**src/rtl/reaction_pkg.sv**
```systemverilog
// Shared types and constants for the reaction game timer: FSM states,
// counter widths and the Galois LFSR step used for the pre-GO delay.
package reaction_pkg;

    typedef enum logic [2:0] {
        IDLE    = 3'd0,
        WAIT    = 3'd1,
        GO      = 3'd2,
        DONE    = 3'd3,
        FOUL    = 3'd4,
        TIMEOUT = 3'd5
    } state_t;

    localparam int RESULT_W = 14;
    localparam int DELAY_W  = 12;

    localparam logic [15:0]         LFSR_MASK  = 16'hB400;
    localparam logic [RESULT_W-1:0] BEST_RESET = 14'h3FFF;

    // Right-shifting Galois form: the bit shifted out selects the tap mask.
    function automatic logic [15:0] lfsr_step(input logic [15:0] s);
        return (s >> 1) ^ (s[0] ? LFSR_MASK : 16'h0000);
    endfunction

endpackage

```
**src/rtl/reaction_lfsr.sv**
```systemverilog
// 16-bit Galois LFSR with synchronous reset to SEED and a step enable.
module reaction_lfsr
    import reaction_pkg::*;
#(
    parameter logic [15:0] SEED = 16'hACE1
) (
    input  logic        clk,
    input  logic        rst,
    input  logic        en,
    output logic [15:0] state
);

    logic [15:0] state_reg;

    always_ff @(posedge clk) begin
        if (rst) begin
            state_reg <= SEED;
        end else if (en) begin
            state_reg <= lfsr_step(state_reg);
        end
    end

    assign state = state_reg;

endmodule

```
**src/rtl/reaction_timer.sv**
```systemverilog
// Reaction game timer: random pre-GO delay, then counts ms ticks until the press.
// Build with REACTION_BEST_TIME_EN defined to track the best (minimum) result.
module reaction_timer
    import reaction_pkg::*;
#(
    parameter int          DELAY_MIN_MS    = 1000,
    parameter int          DELAY_RAND_BITS = 11,
    parameter int          MAX_MS          = 9999,
    parameter logic [15:0] LFSR_SEED       = 16'hACE1
) (
    input  logic        clk,
    input  logic        rst,
    input  logic        ms_tick,
    input  logic        start,
    input  logic        btn,
    output logic        go_led,
    output logic        busy,
    output logic [13:0] result_ms,
    output logic        result_valid,
    output logic        foul,
    output logic        timeout,
    output logic [13:0] best_ms
);

    logic start_meta_reg, start_sync_reg, start_prev_reg;
    logic btn_meta_reg, btn_sync_reg, btn_prev_reg;
    logic start_p, btn_p;

    logic [15:0]         lfsr_state;
    logic [DELAY_W-1:0]  delay_val;
    logic                unused_lfsr_bits;

    state_t              state_reg, state_next;
    logic [DELAY_W-1:0]  delay_cnt_reg, delay_cnt_next;
    logic [RESULT_W-1:0] elapsed_reg, elapsed_next;
    logic [RESULT_W-1:0] result_ms_reg, result_ms_next;
    logic                result_valid_reg;
    logic                go_led_reg, busy_reg, foul_reg, timeout_reg;

    always_ff @(posedge clk) begin
        if (rst) begin
            start_meta_reg <= 1'b0;
            start_sync_reg <= 1'b0;
            start_prev_reg <= 1'b0;
            btn_meta_reg   <= 1'b0;
            btn_sync_reg   <= 1'b0;
            btn_prev_reg   <= 1'b0;
        end else begin
            start_meta_reg <= start;
            start_sync_reg <= start_meta_reg;
            start_prev_reg <= start_sync_reg;
            btn_meta_reg   <= btn;
            btn_sync_reg   <= btn_meta_reg;
            btn_prev_reg   <= btn_sync_reg;
        end
    end

    assign start_p = start_sync_reg & ~start_prev_reg;
    assign btn_p   = btn_sync_reg & ~btn_prev_reg;

    reaction_lfsr #(
        .SEED (LFSR_SEED)
    ) u_lfsr (
        .clk   (clk),
        .rst   (rst),
        .en    (1'b1),
        .state (lfsr_state)
    );

    assign delay_val = DELAY_W'(DELAY_MIN_MS) + DELAY_W'(lfsr_state[DELAY_RAND_BITS-1:0]);
    assign unused_lfsr_bits = ^lfsr_state[15:DELAY_RAND_BITS];

    always_ff @(posedge clk) begin
        if (rst) begin
            state_reg        <= IDLE;
            delay_cnt_reg    <= '0;
            elapsed_reg      <= '0;
            result_ms_reg    <= '0;
            result_valid_reg <= 1'b0;
            go_led_reg       <= 1'b0;
            busy_reg         <= 1'b0;
            foul_reg         <= 1'b0;
            timeout_reg      <= 1'b0;
        end else begin
            state_reg        <= state_next;
            delay_cnt_reg    <= delay_cnt_next;
            elapsed_reg      <= elapsed_next;
            result_ms_reg    <= result_ms_next;
            // DONE is only reachable from GO, so this is a one-cycle entry pulse.
            result_valid_reg <= (state_next == DONE) && (state_reg == GO);
            go_led_reg       <= (state_next == GO);
            busy_reg         <= (state_next == WAIT) || (state_next == GO);
            foul_reg         <= (state_next == FOUL);
            timeout_reg      <= (state_next == TIMEOUT);
        end
    end

    always_comb begin
        state_next     = state_reg;
        delay_cnt_next = delay_cnt_reg;
        elapsed_next   = elapsed_reg;
        result_ms_next = result_ms_reg;

        case (state_reg)
            IDLE, DONE, FOUL, TIMEOUT: begin
                if (start_p) begin
                    state_next     = WAIT;
                    delay_cnt_next = delay_val;
                    elapsed_next   = '0;
                    result_ms_next = '0;
                end
            end
            WAIT: begin
                // A press beats a final tick landing in the same cycle.
                if (btn_p) begin
                    state_next = FOUL;
                end else if (ms_tick) begin
                    if (delay_cnt_reg <= DELAY_W'(1)) begin
                        state_next   = GO;
                        elapsed_next = '0;
                    end else begin
                        delay_cnt_next = delay_cnt_reg - DELAY_W'(1);
                    end
                end
            end
            GO: begin
                if (btn_p) begin
                    state_next     = DONE;
                    result_ms_next = elapsed_reg;
                end else if (ms_tick) begin
                    if (elapsed_reg == RESULT_W'(MAX_MS - 1)) begin
                        state_next     = TIMEOUT;
                        result_ms_next = RESULT_W'(MAX_MS);
                    end else begin
                        elapsed_next = elapsed_reg + RESULT_W'(1);
                    end
                end
            end
            default: begin
                state_next = IDLE;
            end
        endcase
    end

    assign go_led       = go_led_reg;
    assign busy         = busy_reg;
    assign result_ms    = result_ms_reg;
    assign result_valid = result_valid_reg;
    assign foul         = foul_reg;
    assign timeout      = timeout_reg;

`ifdef REACTION_BEST_TIME_EN
    logic [RESULT_W-1:0] best_reg;

    always_ff @(posedge clk) begin
        if (rst) begin
            best_reg <= BEST_RESET;
        end else if (result_valid_reg && (result_ms_reg < best_reg)) begin
            best_reg <= result_ms_reg;
        end
    end

    assign best_ms = best_reg;
`else
    assign best_ms = BEST_RESET;
`endif

endmodule

```
**config.mk**
```make
export PLATFORM = ihp-sg13g2
export DESIGN_NAME = reaction_timer
export DESIGN_NICKNAME = d
export VERILOG_FILES = /design/src/rtl/reaction_pkg.sv /design/src/rtl/reaction_lfsr.sv /design/src/rtl/reaction_timer.sv
export SDC_FILE = /design/constraint.sdc
export NUM_CORES = 1
export LEC_CHECK = 0
export BUFFER_PORTS_ARGS = -buffer_cell sg13g2_buf_2
export CORE_UTILIZATION = 29
export DETAILED_ROUTE_END_ITERATION = 8
export MAX_ROUTING_LAYER = Metal4
export SYNTH_ARGS = -nofsm -noshare
export SYNTH_HDL_FRONTEND = slang
export SYNTH_SLANG_ARGS = --single-unit
```
**constraint.sdc**
```tcl
create_clock -name clk -period 1.57 [get_ports clk]
set_input_delay 0.314 -clock clk [delete_from_list [all_inputs] [get_ports clk]]
set_output_delay 0.314 -clock clk [all_outputs]
set_load 0.02 [all_outputs]
```
======== After elaboration in Yosys (flattened, before gate mapping) ========
Index checks and enable logic that the tools add are counted.
word-level totals
  flip-flop bits (word level) ............. 70
  logic and storage cells ................. 82
  input port bits ......................... 5
  output and inout bits ................... 33
cells by class
  magnitude comparators ................... 1
  reductions and logical operators ........ 10
  bitwise logic cells ..................... 5
  muxes and demuxes ....................... 26
  add/sub/neg operators ................... 3
  equality and inequality tests ........... 21
operators with widths
  cell                                                              count
  2-to-1 mux 14 bit                                                 10
  2-to-1 mux 12 bit                                                 4
  one-hot mux 14 bit (3 select lines)                               1
  one-hot mux 14 bit (2 select lines)                               1
  one-hot mux 12 bit (2 select lines)                               1
  2-to-1 mux 3 bit                                                  7
  2-to-1 mux 16 bit                                                 1
  != test 2 bit (second input constant)                             8
  XOR 15 x 16 -> 16 bit                                             1
  adder 14 x 1 -> 14 bit (second input constant)                    1
  equality test 14 bit (second input constant)                      1
  adder 10 x 11 -> 12 bit (first input constant)                    1
  equality test 3 x 2 -> 1 bit (second input constant)              4
  equality test 3 bit (second input constant)                       4
  less-or-equal comparator 12 x 1 -> 1 bit (second input constant)  1
  subtractor 12 x 1 -> 12 bit (second input constant)               1
  one-hot mux 3 bit (3 select lines)                                1
  AND reduction 8 bit                                               1
  equality test 3 x 1 -> 1 bit (second input constant)              2
  AND reduction 5 bit                                               1
  AND reduction 4 bit                                               1
  nonzero test 2 bit                                                2
  OR reduction 4 bit                                                1
  logical NOT 3 bit                                                 1
  7 further kinds                                                   9

======== Depth between registers and ports, before layout ========
Gate-level depths: netlist of the first run.
  depth after elaboration ................. 7
  mapped depth ............................ 9

======== Hierarchy ========
A second synthesis of the first run with hierarchy kept.
unflattened totals
  cell total of the unflattened synthesis .. 449
  area, all modules ....................... 7097.6 um2
by module, submodules not included
  module          times used  cells each  seq. area each (um2)  area an instance (um2)
  reaction_timer  1           378         2645.4                5744.2
  reaction_lfsr   1           71          783.8                 1353.5

======== Worst setup path after synthesis of the first run ========
No wires, ideal clock.
  path type ............................... register to register
  from .................................... register elapsed_reg[2]
  to ...................................... register result_ms_reg[11] (netlist: result_ms[11])
  stages on the path, launching flop included .. 9
  setup slack ............................. 290 ps
  data required time ...................... 1446 ps
  data arrival time ....................... 1157 ps
  path buffers ............................ 2
  path through ............................ dfrbpq_1 > nand4_1 > nor4_2 > nand4_1 > a21o_1 > buf_2 > buf_2 > a22oi_1 > nor2_1
between the ends
  cells in the longest elaborated chain, start to end .. 3
ends and longest elaborated chain
  element                           RTL line               text
  from (decl)                       reaction_timer.sv:35   logic [RESULT_W-1:0] elapsed_reg, elapsed_next;
  from (signal assigned)            reaction_timer.sv:87   elapsed_reg <= elapsed_next;
  equality test 14 bit              reaction_timer.sv:131  if (elapsed_reg == RESULT_W'(MAX_MS - 1)) begin
  != test 3 x 2 -> 1 bit (no line)  --
  AND reduction 4 bit (no line)     --
  to (signal assigned)              reaction_timer.sv:88   result_ms_reg <= result_ms_next;
  to (decl)                         reaction_timer.sv:36   logic [RESULT_W-1:0] result_ms_reg, result_ms_next;
No other way between the ends.
A chain may end at the register's enable or synchronous reset.

======== Worst setup path after layout of the first run ========
  from .................................... register elapsed_reg[2]
  to ...................................... register result_ms_reg[2] (netlist: result_ms[2])
between the ends
  cells in the longest elaborated chain, start to end .. 3
  elaborated cells on any way between the ends .. 5
ends and longest elaborated chain
  element                           RTL line
  equality test 14 bit              reaction_timer.sv:131
  != test 3 x 2 -> 1 bit (no line)  --
  AND reduction 4 bit (no line)     --
Parallel ways exist; a longest one is shown, timed or not.

==> impl_metrics.tcl, run 1 <==
set metrics [dict create \
    outcome "finished with violations" \
    violations "max-fanout violations" \
    slew_headroom_pct 87.31 \
    cts_max_path_buffers 2 \
    htreeDepth 4 \
    grt_max_degree 17 \
    wl_mm 10.82 \
    top_level_ports 38 \
    fin_crit_sh_pct 93.09 \
    cts.sinks 70 \
    finalNonFillerCells 519 \
    tns_ns 0 \
    grt_usage_pct 6.191 \
    start_kind "flip-flop" \
    antenna_cells 0 \
    maxCapViolCount 0 \
    vias 2909 \
    drv_fanout 1 \
    final_cell_mix "tiehi, dfrbpq_1, nor2_1, a21oi_1, buf_1" \
    synth_seq_cells 70 \
    dpl.hpwl_mm 8.192 \
    slew_viol_final 0 \
    numPortBuffers 23 \
    viasPerCell 5.605 \
    final_common_cell "tiehi" \
    cp.required_ns 1.74 \
    max_freq_mhz 684.2 \
    yosysWarnings 1 \
    area_growth_pct 24.36 \
    powerDensity_nw_per_um2 621.6 \
    largest_register_ffs 16 \
    holdPathEnd "btn_meta_reg" \
    r2r-end "result_ms[2]" \
    grt_pass1_wl_mm 17.50 \
    hp-class "in -> reg" \
    hold_viol 0 \
    cts-root-buf "buf_8" \
    grt_pass1_vias 2926 \
    coreArea_um2 21940 \
    synth_cells 388 \
    worstRegToRegCells 8 \
    routabilityCongestion 0.5972 \
    die_h_um 184.5 \
    hp-start "btn" \
    fin_util_pct 36.73 \
    rsz0062_at_grt "no" \
    antenna_found_initial 0 \
    remaining_drc_errors 0 \
    drtIter0Drc 203 \
    dieArea_um2 34030 \
    finClkSkew_ns 0.005486 \
    std_cell_rows 39 \
    avgRoutedWirePerCell_um 20.84 \
    p_leak_uw 0.9091 \
    first_pass_iters 4 \
    post-route-min-period_ns 1.462 \
    cp_max_fo 8 \
    syn-cell-area_um2 6479 \
    cts_tree "built" \
    dp.cells 490 \
    cts_hold_buffers 0 \
    regToRegSetupSlack_ns 0.11 \
    tightest_slew_ns 0.3182 \
    dpl_worst_slack_ns 0.07892 \
    finalSetupViolCount 0 \
    start_util_pct 29.54 \
    overflow 0 \
    antenna_left 0 \
    worst_setup_path_end_kind "flip-flop" \
    drive_gt1_share_pct 11.95 \
    die_w_um 184.5 \
    yosysSeqAreaShare_pct 52.93 \
    synth_flop_cell "dfrbpq_1" \
    synth.avg_cell_area_um2 16.70 \
    ir_drop_v 0.008294 \
    clkLatencyLatePin_ns 0.29 \
    tap_cells 0 \
    fin_nets 516 \
    hold-path-cell-count 2 \
    path_class "reg -> reg" \
    reg2reg_from "elapsed_reg[2]" \
    ys_types 34 \
    path_clk_slew_ns 0.03 \
    cts_buffers 17 \
    arrival_ns 1.63 \
    fin_ws_ns 0.1085 \
]
==> synthesized netlist by cell type, types with 11 or more instances <==
library cell / n / area, µm²
buf_1: 29 / 210.5
or2_1: 13 / 117.9
nor2_1: 34 / 246.8
nor2_2: 11 / 119.8
dfrbpq_1: 70 / 3429
a21oi_1: 34 / 308.4
nor4_1: 15 / 163.3
xnor2_1: 17 / 246.8
nor3_1: 12 / 108.9
o21ai_1: 29 / 263.1
nor2b_1: 17 / 154.2
nand2_1: 30 / 217.7
==> how the worst max path moves through the flow <==
stage	start	endpoint	slack [ns]	cells after the start
finish	elapsed_reg[2]	result_ms[2]	0.11	8
global route	state_reg[0]	elapsed_reg[5]	0.002	8
detailed placement	elapsed_reg[3]	result_ms[2]	0.08	8
global placement	elapsed_reg[3]	result_ms[2]	0.13	8
CTS	elapsed_reg[3]	result_ms[2]	0.07	8
floorplan	elapsed_reg[2]	result_ms[11]	0.29	8
==> routing by layer <==
layer	wire length [µm]	GRT usage, %	vias up
Metal1	-	-	1549
Metal2	5495	10.94	1295
Metal3	4970	7.255	65
Metal4	352	0.07924	0
Metal5	0	-	-
==> cell families after synthesis <==
kind of cell	Yosys count	share of synthesized area [%]
AND/OR/NAND/NOR	172	24.53
AO/OA/AOI/OAI	81	12.20
flip-flops	70	52.93
buffers and inverters	42	5.181
XOR/XNOR	20	4.481
multiplexers	2	0.5601
other	1	0.1120
==> power by group <==
| part | internal, µW | switching, µW |
|---|---|---|
| clock network | 1540 | 632 |
| logic | 119 | 212 |
| registers | 2470 | 30.3 |
==> metrics by stage <==
step	hold WS (ns)	instance area (µm²)	total power, µW
after global placement	0.2485	7229	2832
after detailed placement	0.2483	7229	2838
final	0.1740	8058	5009
after floorplan	0.2464	7082	2771
after global routing	0.1572	8058	5168
after CTS	0.1608	8032	5032
==> what timing repair did <==
action,4_1_cts,5_1_grt
setup endpoints to repair,0,13
setup buffers,0,2
resized for setup,0,3
==> worst max-delay path, cell delays in order, from the launching register on <==
cell      delay, ns
dfrbpq_1       0.24
nand4_1        0.21
nor4_2         0.18
nand4_1        0.19
a21o_2         0.23
buf_4          0.12
buf_1          0.08
nand2_1        0.04
a21oi_1        0.05
==> final cells by class <==
type	instances	area (µm²)
Fill cell	1386	13880
Clock inverter	10	54.43
Inverter	6	32.66
Clock buffer	17	749.3
Timing Repair Buffer	57	466.3
Sequential cell	70	3429
Tie cell	84	609.6
Multi-Input combinational cell	275	2716
Note: power is estimated with default switching activity, not from simulation.
==> run 2: changes to the inputs <==
- clock period: 1.57 -> 1.46 ns (I/O delays scaled with it)
==> impl_metrics.tcl, run 2 (same netlist as run 1, synthesis figures left out) <==
set metrics [dict create \
    cts_tree "built" \
    die_h_um 184.5 \
    top_layer "Metal4" \
    overflow 0 \
    area_growth_pct 26.52 \
    wl_metal3_mm 5.105 \
    start_kind "flip-flop" \
    violations "max-fanout violations" \
    die_w_um 184.5 \
    powerDensity_nw_per_um2 655.9 \
    start_util_pct 29.54 \
    finalNonFillerCells 530 \
    htreeDepth 4 \
    p_leak_uw 0.8990 \
    dpl.hpwl_mm 8.489 \
    antenna_left 0 \
    tightest_slew_ns 0.2964 \
    cp.required_ns 1.62 \
    fin_nets 527 \
    slew_headroom_pct 88.18 \
    whs_ns 0.1508 \
    largest_register_ffs 16 \
    dpl_worst_slack_ns 0.05031 \
    drv_fanout 1 \
    clkLatencyLatePin_ns 0.30 \
    drtIter0Drc 161 \
    dr_wl_metal4_um 497 \
    hp-class "in -> reg" \
    grt_pass1_wl_mm 18.09 \
    fin_crit_sh_pct 93.54 \
    numPortBuffers 23 \
    dp.cells 499 \
    rsz0062_at_grt "yes" \
    top_level_ports 38 \
    avgRoutedWirePerCell_um 21.04 \
    finalSetupViolCount 0 \
    tap_cells 0 \
    remaining_drc_errors 0 \
    routabilityCongestion 0.5915 \
    cts-root-buf "buf_8" \
    cp_max_fo 7 \
    cts.sinks 70 \
    maxCapViolCount 0 \
    ir_drop_v 0.004323 \
    final_common_cell "tiehi" \
    viasPerCell 5.494 \
    multi_input_area_um2 2763 \
    fin_ws_ns 0.09436 \
    grt_max_degree 17 \
    regArea_um2 3429 \
    grt_pass1_vias 3038 \
    wl_metal2_mm 5.549 \
    tns_ns 0 \
    arrival_ns 1.53 \
    antenna_found_initial 0 \
    vias 2912 \
    cts_max_path_buffers 2 \
    antenna_cells 0 \
    final_cell_mix "tiehi, dfrbpq_1, buf_1, a21oi_1, nor2_1" \
    path_class "reg -> reg" \
    grt_usage_pct 6.473 \
    nFillCells 1391 \
    drive_gt1_share_pct 13.58 \
    worst_setup_path_end_kind "flip-flop" \
    hold_viol 0 \
    path_clk_slew_ns 0.03 \
    first_pass_iters 4 \
    coreArea_um2 21940 \
    std_cell_rows 39 \
    dieArea_um2 34030 \
    max_freq_mhz 732.3 \
    slew_viol_final 0 \
    outcome "finished with violations" \
    finClkSkew_ns 0.004083 \
    cts_buffers 17 \
    post-route-min-period_ns 1.366 \
    wl_mm 11.15 \
]
run 2: changes by cell type in the layout (fill, tap and decap cells not counted), sizes merged:
cell	previous run	this run
buf	74	85
run 2: worst max-delay path: stages, from the launching register on:
cell and delay, ns:
dfrbpq_1 0.22, nand2b_1 0.15, nor2_1 0.12, a221oi_1 0.18, nor2_2 0.14, buf_1 0.17, nand3b_1 0.14, a21oi_1 0.11
run 2: area by class of cell:
class | count | share of cell area (%)
Clock buffer | 17 | 9.141
Tie cell | 84 | 7.437
Multi-Input combinational cell | 275 | 33.71
Sequential cell | 70 | 41.83
Clock inverter | 10 | 0.6640
Inverter | 6 | 0.3984
Timing Repair Buffer | 68 | 6.817
run 2: per-stage QoR:
stage	cell area (µm²)	total power, µW	utilization [%]
4_1_cts	8099	5410	36.92
2_1_floorplan	7082	2980	-
3_5_place_dp	7296	3059	33.26
5_1_grt	8197	5548	37.37
6_report	8197	5377	37.37
3_3_place_gp	7296	3052	33.26
run 2: worst paths after layout:
| path | from | to | slack (ns) | cells past startpoint |
|---|---|---|---|---|
| worst max register to register | state_reg[2] | delay_cnt_reg[4] | 0.09 | 7 |
| worst min register to register | start_meta_reg | start_sync_reg | 0.26 | 1 |
| worst min-delay path | start | start_meta_reg | 0.15 | 2 |
| worst max-delay path | state_reg[2] | delay_cnt_reg[4] | 0.09 | 7 |
run 2: layer usage:
| metal | up-vias | track usage (%) |
|---|---|---|
| Metal5 | - | - |
| Metal4 | 0 | 0.3434 |
| Metal3 | 66 | 7.327 |
| Metal2 | 1272 | 11.50 |
| Metal1 | 1574 | - |
run 2: report_power, final:
group	switching [µW]	internal, µW	total [µW]
logic	229	133	362
clock network	661	1660	2320
registers	34.7	2660	2700
run 2: what timing repair did:
item,4_1_cts,5_1_grt
hold buffers,0,0
setup endpoints to repair,0,26
setup buffers,0,4
resized for setup,0,12
==> run 3: changes to the inputs <==
- CELL_PAD_IN_SITES_DETAIL_PLACEMENT: default -> 0
- CELL_PAD_IN_SITES_GLOBAL_PLACEMENT: default -> 1
- PLACE_DENSITY_LB_ADDON: default -> 0.1
==> impl_metrics.tcl, run 3 (same netlist as run 1, synthesis figures left out) <==
set metrics [dict create \
    outcome "finished with violations" \
    violations "max-fanout violations" \
    top_layer "Metal4" \
    hold_viol 0 \
    grt_pass1_wl_mm 19.68 \
    antenna_left 0 \
    fin_crit_sh_pct 91.77 \
    seqPwrFrac_pct 49.7 \
    crit_slowest_cell "dfrbpq_1" \
    wl_mm 12.22 \
    cp_max_fo 7 \
    cpPeakStageDelay_ns 0.19 \
    postPlaceCellArea_um2 7444 \
    wl_metal3_mm 6.479 \
    path_common_cell "nand4_1" \
    vias 2927 \
    largest_register_ffs 16 \
    start_util_pct 29.54 \
    antenna_found_initial 0 \
    top_level_ports 38 \
    fin_nets 540 \
    area_growth_pct 27.89 \
    finalSetupViolCount 0 \
    die_h_um 184.5 \
    drv_fanout 1 \
    rsz0062_at_grt "yes" \
    dr_wl_metal4_um 98 \
    routabilityCongestion 0.6021 \
    dieArea_um2 34030 \
    slew_viol_final 0 \
    post-route-min-period_ns 1.340 \
    p_int_uw 4458 \
    finClkSkew_ns 0.004674 \
    grt_usage_pct 7.172 \
    drive_gt1_share_pct 13.08 \
    r2r-end "result_ms[7]" \
    worst_setup_path_end_kind "flip-flop" \
    cts_hold_buffers 0 \
    fin_util_pct 37.78 \
    cts_tree "built" \
    tns_ns 0 \
    cts_max_path_buffers 2 \
    power_frac_comb_pct 6.9 \
    tightest_slew_ns 0.4015 \
    std_cell_rows 39 \
    clkLatencyLatePin_ns 0.30 \
    die_w_um 184.5 \
    swShare_pct 17.67 \
    path_clk_slew_ns 0.03 \
    htreeDepth 4 \
    coreArea_um2 21940 \
    ir_drop_v 0.007388 \
    slew_headroom_pct 83.99 \
    drtIter0Drc 120 \
    wl_metal2_mm 5.636 \
    cts.sinks 70 \
    grt_pass1_vias 3171 \
    design_area_um2 8286 \
    final_common_cell "tiehi" \
    arrival_ns 1.51 \
    cts_buffers 17 \
    maxCapViolCount 0 \
    powerDensity_nw_per_um2 653.6 \
    start_kind "flip-flop" \
    remaining_drc_errors 0 \
    fin_ws_ns 0.1202 \
    numPortBuffers 23 \
    first_pass_iters 6 \
    dpl_worst_slack_ns 0.08283 \
    max_freq_mhz 746.4 \
    path_class "reg -> reg" \
    avgRoutedWirePerCell_um 22.50 \
    cp.required_ns 1.63 \
    hp-class "in -> reg" \
    path_cells "nand4_1 > buf_2 > nor4_2 > nand4_1 > a21o_1 > buf_1 > a22oi_1 > nor2_1" \
    grt_max_degree 17 \
    hp-start "btn" \
    power_uw 5416 \
    cts-root-buf "buf_8" \
    clockPowerShare_pct 43.4 \
    viasPerCell 5.390 \
    overflow 0 \
    holdPathEnd "btn_meta_reg" \
    worstRegToRegCells 8 \
    regToRegSetupSlack_ns 0.12 \
    tap_cells 0 \
    hold-path-cell-count 2 \
    p_sw_uw 957.0 \
    nFillCells 1430 \
    dpl.hpwl_mm 9.459 \
    antenna_cells 0 \
    final_cell_mix "tiehi, dfrbpq_1, buf_1, nor2_1, a21oi_1" \
    reg2reg_from "elapsed_reg[1]" \
    p_leak_uw 0.8882 \
]
run 3: changes by cell type in the layout (fill, tap and decap cells not counted), sizes merged:
| cell | before | now |
|---|---|---|
| buf | 85 | 98 |
run 3: layout make-up:
| cell class | count | area [µm²] | area share, % |
|---|---|---|---|
| Tie cell | 84 | 609.6 | 7.357 |
| Inverter | 6 | 32.66 | 0.3941 |
| Sequential cell | 70 | 3429 | 41.38 |
| Clock buffer | 17 | 749.3 | 9.043 |
| Multi-Input combinational cell | 275 | 2727 | 32.91 |
| Timing Repair Buffer | 81 | 684.0 | 8.255 |
| Clock inverter | 10 | 54.43 | 0.6569 |
run 3: repair_timing:
item,in CTS,in global routing
endpoints found under the setup margin,0,22
setup buffers,0,2
hold endpoints to repair,0,0
gates resized for setup,0,3
run 3: worst max-delay path by stage:
stage	start	cells past startpoint	slack (ns)	end
floorplan	elapsed_reg[2]	8	0.18	result_ms[11]
global placement	delay_cnt_reg[10]	7	0.07	elapsed_reg[7]
detailed placement	elapsed_reg[3]	7	0.08	result_ms[7]
CTS	elapsed_reg[3]	7	0.07	result_ms[7]
global route	elapsed_reg[1]	8	-0.002	result_ms[7]
finish	elapsed_reg[1]	8	0.12	result_ms[7]
run 3: layer usage:
layer   global-route usage [%]  up-vias
Metal1                       -     1598
Metal5                       -        -
Metal3                   9.656       25
Metal4                       0        0
Metal2                   11.15     1304
run 3: per-stage QoR:
stage | hold slack (ns) | cells
global route | 0.1265 | 543
global placement | 0.2486 | 514
CTS | 0.1317 | 541
detailed placement | 0.2480 | 514
finish | 0.1484 | 543
floorplan | 0.2464 | 471
run 3: worst max-delay path, delay by kind of cell (launching register included):
family	cells	cell delay, ns
simple gates	4	0.50
buf+inv	2	0.26
compound gates	2	0.28
flops	1	0.19
run 3: power by group through the flow:
stage / registers (µW) / clock network [µW] / logic [µW]
finish: 2690 / 2350 / 375
global route: 2700 / 2490 / 427
CTS: 2690 / 2400 / 370
detailed placement: 2710 / 0 / 367
global placement: 2710 / 0 / 371
floorplan: 2710 / 0 / 271
